## src/rtl/afg_pkg.sv

```systemverilog
// Shared types and defaults for the arbitrary-function-generator burst sequencer.
package afg_pkg;

    localparam int ADDR_W_DEF       = 12;
    localparam int CNT_W_DEF        = 16;
    localparam int BURST_CONTINUOUS = 0;

    typedef enum logic [1:0] {
        S_IDLE,
        S_WAIT_TRIG,
        S_PLAY,
        S_DONE
    } afg_state_e;

endpackage

```

## src/rtl/afg_rate_divider.sv

```systemverilog
// Sample-rate divider: counts 0..rate_div and asserts tick on the terminal count.
module afg_rate_divider
    import afg_pkg::*;
#(
    parameter int CNT_W = CNT_W_DEF
) (
    input  logic             Clock,
    input  logic             Reset,
    input  logic             clear,
    input  logic [CNT_W-1:0] rate_div,
    output logic             tick
);

    logic [CNT_W-1:0] count;

    assign tick = (count == rate_div);

    always_ff @(posedge Clock) begin
        if (Reset || clear) begin
            count <= '0;
        end else if (tick) begin
            count <= '0;
        end else begin
            count <= count + CNT_W'(1);
        end
    end

endmodule

```

## src/rtl/afg_burst_sequencer.sv

```systemverilog
// Plays Start..Stop address bursts on each accepted trigger, Burst_Cnt passes
// (0 = forever), one sample every Rate_Div+1 clocks.
module afg_burst_sequencer
    import afg_pkg::*;
#(
    parameter int ADDR_W = ADDR_W_DEF,
    parameter int CNT_W  = CNT_W_DEF
) (
    input  logic              Clock,
    input  logic              Reset,
    input  logic              EN,
    input  logic              Trig_in,
    input  logic [ADDR_W-1:0] Start_Addr,
    input  logic [ADDR_W-1:0] Stop_Addr,
    input  logic [CNT_W-1:0]  Burst_Cnt,
    input  logic [CNT_W-1:0]  Rate_Div,
    output logic [ADDR_W-1:0] Addr,
    output logic              Sample_Valid,
    output logic              Busy,
    output logic              Done,
    output logic              Trig_Miss
);

    afg_state_e        state;
    logic [ADDR_W-1:0] start_sh;
    logic [ADDR_W-1:0] stop_sh;
    logic [CNT_W-1:0]  burst_sh;
    logic [CNT_W-1:0]  rate_sh;
    logic [CNT_W-1:0]  rep_cnt;
    logic              tick;
    logic              continuous;

    assign continuous = (burst_sh == CNT_W'(BURST_CONTINUOUS));

    // Divider is held at zero outside PLAY, so the first sample after a
    // trigger always gets a full Rate_Div+1 period.
    afg_rate_divider #(
        .CNT_W (CNT_W)
    ) u_rate_divider (
        .Clock    (Clock),
        .Reset    (Reset),
        .clear    (state != S_PLAY),
        .rate_div (rate_sh),
        .tick     (tick)
    );

    always_ff @(posedge Clock) begin
        // NOTE: synchronous reset clears every register here, shadows included,
        // so a post-reset burst can never see stale segment bounds.
        if (Reset) begin
            state        <= S_IDLE;
            start_sh     <= '0;
            stop_sh      <= '0;
            burst_sh     <= '0;
            rate_sh      <= '0;
            rep_cnt      <= '0;
            Addr         <= '0;
            Sample_Valid <= 1'b0;
            Busy         <= 1'b0;
            Done         <= 1'b0;
            Trig_Miss    <= 1'b0;
        end else begin
            // NOTE: pulse outputs default low with non-blocking assignment;
            // the later assignment in the same block wins when a pulse is due.
            Done      <= 1'b0;
            Trig_Miss <= 1'b0;

            if (!EN) begin
                state        <= S_IDLE;
                Sample_Valid <= 1'b0;
                Busy         <= 1'b0;
            end else begin
                case (state)
                    S_IDLE: begin
                        state <= S_WAIT_TRIG;
                    end

                    S_WAIT_TRIG: begin
                        if (Trig_in) begin
                            if (Stop_Addr >= Start_Addr) begin
                                start_sh     <= Start_Addr;
                                stop_sh      <= Stop_Addr;
                                burst_sh     <= Burst_Cnt;
                                rate_sh      <= Rate_Div;
                                rep_cnt      <= Burst_Cnt;
                                Addr         <= Start_Addr;
                                Sample_Valid <= 1'b1;
                                Busy         <= 1'b1;
                                state        <= S_PLAY;
                            end else begin
                                Trig_Miss <= 1'b1;
                            end
                        end
                    end

                    S_PLAY: begin
                        if (Trig_in) begin
                            Trig_Miss <= 1'b1;
                        end
                        if (!tick) begin
                            Sample_Valid <= 1'b0;
                        end else if (Addr < stop_sh) begin
                            Addr         <= Addr + ADDR_W'(1);
                            Sample_Valid <= 1'b1;
                        end else if (continuous) begin
                            Addr         <= start_sh;
                            Sample_Valid <= 1'b1;
                        end else if (rep_cnt == CNT_W'(1)) begin
                            // Last pass finished: Addr keeps the final sample.
                            rep_cnt      <= '0;
                            Sample_Valid <= 1'b0;
                            Busy         <= 1'b0;
                            Done         <= 1'b1;
                            state        <= S_DONE;
                        end else begin
                            rep_cnt      <= rep_cnt - CNT_W'(1);
                            Addr         <= start_sh;
                            Sample_Valid <= 1'b1;
                        end
                    end

                    S_DONE: begin
                        if (Trig_in) begin
                            Trig_Miss <= 1'b1;
                        end
                        state <= S_WAIT_TRIG;
                    end

                    default: begin
                        state <= S_IDLE;
                    end
                endcase
            end
        end
    end

endmodule

```

## config.mk

```make
export PLATFORM = asap7
export DESIGN_NAME = afg_burst_sequencer
export DESIGN_NICKNAME = d
export VERILOG_FILES = /design/src/rtl/afg_pkg.sv /design/src/rtl/afg_rate_divider.sv /design/src/rtl/afg_burst_sequencer.sv
export SDC_FILE = /design/constraint.sdc
export NUM_CORES = 1
export LEC_CHECK = 0
export ABC_CLOCK_PERIOD_IN_PS = 300
export CAP_MARGIN = 20
export CORE_ASPECT_RATIO = 1.5
export CORE_MARGIN = 2
export CORE_UTILIZATION = 45
export CORNER = BC
export DETAILED_ROUTE_END_ITERATION = 10
export DONT_BUFFER_PORTS = 1
export PLACE_DENSITY = 0.62
export SYNTH_ARGS = -nofsm -noshare
export SYNTH_HDL_FRONTEND = slang
export SYNTH_HIERARCHICAL = 1
export SYNTH_MINIMUM_KEEP_SIZE = 0
export SYNTH_SLANG_ARGS = --single-unit
export TNS_END_PERCENT = 100
```

## constraint.sdc

```tcl
# times in ps, capacitances in fF
create_clock -name Clock -period 300 [get_ports Clock]
set_input_delay 60 -clock Clock [delete_from_list [all_inputs] [get_ports Clock]]
set_output_delay 60 -clock Clock [all_outputs]
set_load 2 [all_outputs]
```

### Yosys cells after proc, flatten, opt, wreduce, memory -nomap -nowiden

Index checks and enable logic that the tools add are counted.

| operators by class | value |
|---|---|
| order comparisons | 2 |
| equality and inequality tests | 13 |
| $add $sub $neg | 3 |
| reduce and logical (&&, ||, !) cells | 15 |
| muxes and demuxes | 38 |
| bitwise operators | 3 |

Operators by type and width:

| operator | number |
|---|---|
| $mux W16 | 6 |
| $mux W12 | 6 |
| $pmux W16 S2 | 1 |
| $pmux W12 S2 | 1 |
| $add A16 B1 Y16 const B | 1 |
| $eq A16 B1 Y1 const B | 1 |
| $eq A16 B16 Y1 | 1 |
| $logic_not A16 Y1 | 1 |
| $sub A16 B1 Y16 const B | 1 |
| $mux W1 | 14 |
| $ne A2 B2 Y1 const B | 7 |
| $reduce_and A7 Y1 | 2 |
| $add A12 B1 Y12 const B | 1 |
| $ge A12 B12 Y1 | 1 |
| $lt A12 B12 Y1 | 1 |
| $mux W2 | 6 |
| $reduce_and A6 Y1 | 2 |
| $reduce_or A2 Y1 | 4 |
| $pmux W1 S2 | 3 |
| $pmux W2 S3 | 1 |
| $reduce_or A6 Y1 | 1 |
| $eq A2 B2 Y1 const B | 2 |
| $ne A4 B4 Y1 const B | 1 |
| $reduce_and A4 Y1 | 1 |
| other kinds (6) | 8 |

| storage, ports and cells | value |
|---|---|
| flip-flop bits (word level) | 106 |
| output and inout port bits | 16 |
| bits of input ports | 60 |

### Depth between registers and ports, before layout

| depth | value |
|---|---|
| word-level depth | 6 |
| depth in mapped cells | 11 |
| gate-level depth less buffers | 10 |

### Hierarchy

Netlist, hierarchy kept.

By module, submodules not included:

| module | times used | seq. area each (µm²) | area an instance (µm²) | cells an instance |
|---|---|---|---|---|
| afg_burst_sequencer | 1 | 26.244 | 75.174 | 590 |
| afg_rate_divider | 1 | 4.666 | 15.207 | 103 |

### Worst setup path after synthesis

No wires, ideal clock.

| path | value |
|---|---|
| kind | input to register |
| start point | in Stop_Addr[7] |
| end point | reg Sample_Valid |
| library setup time | 15.0 ps |
| buffers on the path | 1 |
| setup slack | 36.2 ps |
| required time | 285.0 ps |
| cell stages on the path | 9 |
| arrival time | 248.8 ps |
| cell sequence | XOR2x2 > AO221x1 > AOI21x1 > AND5x2 > OA31x2 > AO22x2 > BUFx4f > AO32x1 > AND2x2 |

| between the ends | value |
|---|---|
| cells in the longest elaborated chain, start to end | 3 |

Ends and longest elaborated chain:

| item | RTL line | text |
|---|---|---|
| from (decl) | afg_burst_sequencer.sv:14 | `input logic [ADDR_W-1:0] Stop_Addr,` |
| $ge A12 B12 Y1 | afg_burst_sequencer.sv:80 | `if (Stop_Addr >= Start_Addr) begin` |
| $ne A2 B2 Y1 (no line) | -- |  |
| $reduce_and A3 Y1 (no line) | -- |  |
| to (signal assigned) | afg_burst_sequencer.sv:87 | `Sample_Valid <= 1'b1;` |
| to (signal assigned) | afg_burst_sequencer.sv:101 | `Sample_Valid <= 1'b0;` |
| to (signal assigned) | afg_burst_sequencer.sv:104 | `Sample_Valid <= 1'b1;` |
| to (decl) | afg_burst_sequencer.sv:18 | `output logic Sample_Valid,` |

No other way between the ends.
A chain may end at the register's enable or synchronous reset.

### Worst setup path in the final report

| path | value |
|---|---|
| start point | reg rate_sh[4] |
| end point | reg rep_cnt[0] |

| between the ends | value |
|---|---|
| cells in the longest elaborated chain, start to end | 3 |

Ends and longest elaborated chain:

| item | RTL line | text |
|---|---|---|
| from (decl) | afg_burst_sequencer.sv:28 | `logic [CNT_W-1:0] rate_sh;` |
| from (signal assigned) | afg_burst_sequencer.sv:84 | `rate_sh <= Rate_Div;` |
| $eq A16 B16 Y1 | afg_rate_divider.sv:16 | `assign tick = (count == rate_div);` |
| net tick | afg_burst_sequencer.sv:30 | `logic tick;` |
| $ne A2 B2 Y1 (no line) | -- |  |
| $reduce_and A7 Y1 (no line) | -- |  |
| to (signal assigned) | afg_burst_sequencer.sv:85 | `rep_cnt <= Burst_Cnt;` |
| to (signal assigned) | afg_burst_sequencer.sv:116 | `rep_cnt <= rep_cnt - CNT_W'(1);` |
| to (decl) | afg_burst_sequencer.sv:29 | `logic [CNT_W-1:0] rep_cnt;` |

The timed path passes the listed nets, and every way through them passes these cells.

==> impl_metrics.ini <==
[final_layout]
drive_above_1_share_pct = 33.2
layout_common_cells = DFFHQNx1, NAND2x1, OA211x2, INVx1, AO21x1
fin_area_um2 = 95.0
area_delta_synth_final_pct = 5.10
finalNetCount = 751
final_common_cell = DFFHQNx1
nFillCells = 985
antennaDiodeCount = 0

[routing]
routed-wl-m3_um = 1010
drt-vias-per-instance = 7.81
vias = 6418
avgRoutedWirePerCell_um = 2.43
ant_nets = 0
route.m4.wl_um = 202
wl_m2_um = 677
drtIter0Drc = 230
first_pass_iters = 4
drc_errors = 0
drt_wl_total_um = 2000

[critical_path]
cp-start-kind = flip-flop
path_max_fanout = 10
rr_worst_depth = 11
rrSetupSlack_ps = 32
crit_type = flip-flop to flip-flop
endpoint_kind = flip-flop
r2r_start = rate_sh[4]$_SDFFE_PP0P_
required_ps = 351
r2r-end = rep_cnt[0]$_SDFFE_PP0P_
arrival_ps = 320

[die]
ioPinCount = 76
die-width_um = 15.6
initial_core_util_pct = 46.2
die_area_um2 = 333
rows = 63
dieHeight_um = 21.4
fp.coreArea_um2 = 196

[min_path]
hp-class = primary input to flip-flop
min_path_cells = 1
hold_end = rep_cnt[2]$_SDFFE_PP0P_
hold_start = Reset

[status]
outcome = finished clean

[timing]
skew_ps = 4.40
rsz0062_at_grt = no
whs_ps = 4.14
period_share_pct = 89.5
hold_violations = 0
drv_slew = 0
min_period_ps = 268
setup_viol = 0
fin_setup_tns_ps = 0
worst_pin_slew_ps = 86.2
max_freq_mhz = 3730
relSlewSlack_pct = 73.1

[pwr]
finalPower_w = 0.00107
ir_worst_vdd_mv = 4.12
powerDensity_nw_per_um2 = 11300
p_leak_nw = 62.5

[clock_network]
htree_num_levels = 3
clkLatencyLatePin_ps = 52
cts_setup_buffers = 0
cts_buffers = 9
numClockSinks = 106
cts_hold_buf = 0
cts_root_buffer = BUFx4
clock_tree.buffer_depth = 2
ctsResizeCount = 0
path_clk_slew_ps = 24
cts_tree = done

[global_routing]
grt_max_degree = 32
grt_overflow = 0
grt_pass1_vias = 6006
grtUsageTotal_pct = 7.26
grt_pass1_wl_um = 3100

[yosys]
synth_async_sr_flop_share_pct = 0
yosysWarnings = 33
yosysUniqueCellTypes = 46
ys_seq_area_share_pct = 34.2
syn_nets = 753
synth-seq-cells = 106
syn_area_um2 = 90.4
ys.flop_type = DFFHQNx1
syn_inst = 693
avgSynthCellArea_um2 = 0.130

[placement]
dpl.hpwl_um = 1530
port_buffers = 0
place_area_um2 = 92.8
gp_congestion = 0.554

[run]
maxCapViolCount = 0
[routing by layer]
metal | GRT usage, % | part of all wire (%)
M3 | 15.2 | 51
M5 | 2.78 | 5.2
M6 | 0 | 0
M7 | 0 | 0
M4 | 3.05 | 10
M2 | 14.2 | 34
[worst max-delay path, stage by stage (launching register included)]
cell and delay, ps:
DFFHQNx1 43, INVx1 11, XNOR2x2 25, OR4x1 30
NOR2x1 21, AND2x2 23, OAI22x1 11, AOI211x1 11
OA211x2 31, BUFx3 25, OAI21x1 10, AO32x1 23
[where the power goes]
part | switching, W | internal (W) | total, W
Sequential | 0.0000106 | 0.000546 | 0.000556
Clock | 0.000183 | 0.000180 | 0.000363
Combinational | 0.0000801 | 0.0000740 | 0.000154
Total | 0.000273 | 0.000800 | 0.00107
[area by class of cell]
class,count,area [um2],area share (%)
multi-input combinational,467,51.8,54.6
inverter,76,3.35,3.53
sequential,106,30.9,32.5
clock inverter,2,0.146,0.153
timing repair buffer,31,3.00,3.16
clock buffer,14,2.06,2.16
tap,126,3.67,3.87
[synthesized netlist by cell type, drive strengths merged (13+ instances only)]
master,n,area (um2)
OR3,23,2.06
AND4,13,1.33
XOR2,19,3.06
BUF,44,4.27
AND3,13,1.14
XNOR2,20,3.22
NAND2,84,7.35
AND2,26,2.33
OAI21,20,2.33
NOR2,19,1.66
INV,76,3.35
OA211,83,9.68
AO21,39,3.41
DFFHQN,106,30.9
AO32,21,2.45
[stage by stage]
step	setup slack, ps	utilization, %	instances
after CTS	31.3	48.6	822
after detailed placement	22.2	47.4	806
after floorplan	36.2	-	693
final	31.6	48.6	822
after global placement	26.3	47.4	806
after global routing	21.5	48.6	822
[worst max path at each step]
stage	start	end	slack, ps
2_1_floorplan	Stop_Addr[7]	Sample_Valid$_SDFFE_PP0P_	36
3_3_place_gp	Stop_Addr[7]	rep_cnt[0]$_SDFFE_PP0P_	26
3_5_place_dp	Start_Addr[5]	stop_sh[0]$_SDFFE_PP0P_	22
4_1_cts	u_rate_divider/count[10]$_SDFF_PP0_	rep_cnt[0]$_SDFFE_PP0P_	31
5_1_grt	rate_sh[6]$_SDFFE_PP0P_	rep_cnt[1]$_SDFFE_PP0P_	22
6_report	rate_sh[4]$_SDFFE_PP0P_	rep_cnt[0]$_SDFFE_PP0P_	32
[cell families after synthesis]
family / synth area share [%]
adders and majority gates: 0.145
AOI/OAI and AO/OA: 29.3
and+or+nand+nor: 21.0
xor gates and xnor gates: 6.95
buffers and inverters: 8.44
DFF: 34.2
[sequential cells by signal, summed over array words and instances, names as in the netlist]
signal,flops
rate_sh,16
stop_sh,12
state,2
Trig_Miss,1
Done,1
u_rate_divider/count,16
start_sh,12
Addr,12
Sample_Valid,1
rep_cnt,16
burst_sh,16
Busy,1
Power figures use the tool's default switching activity.
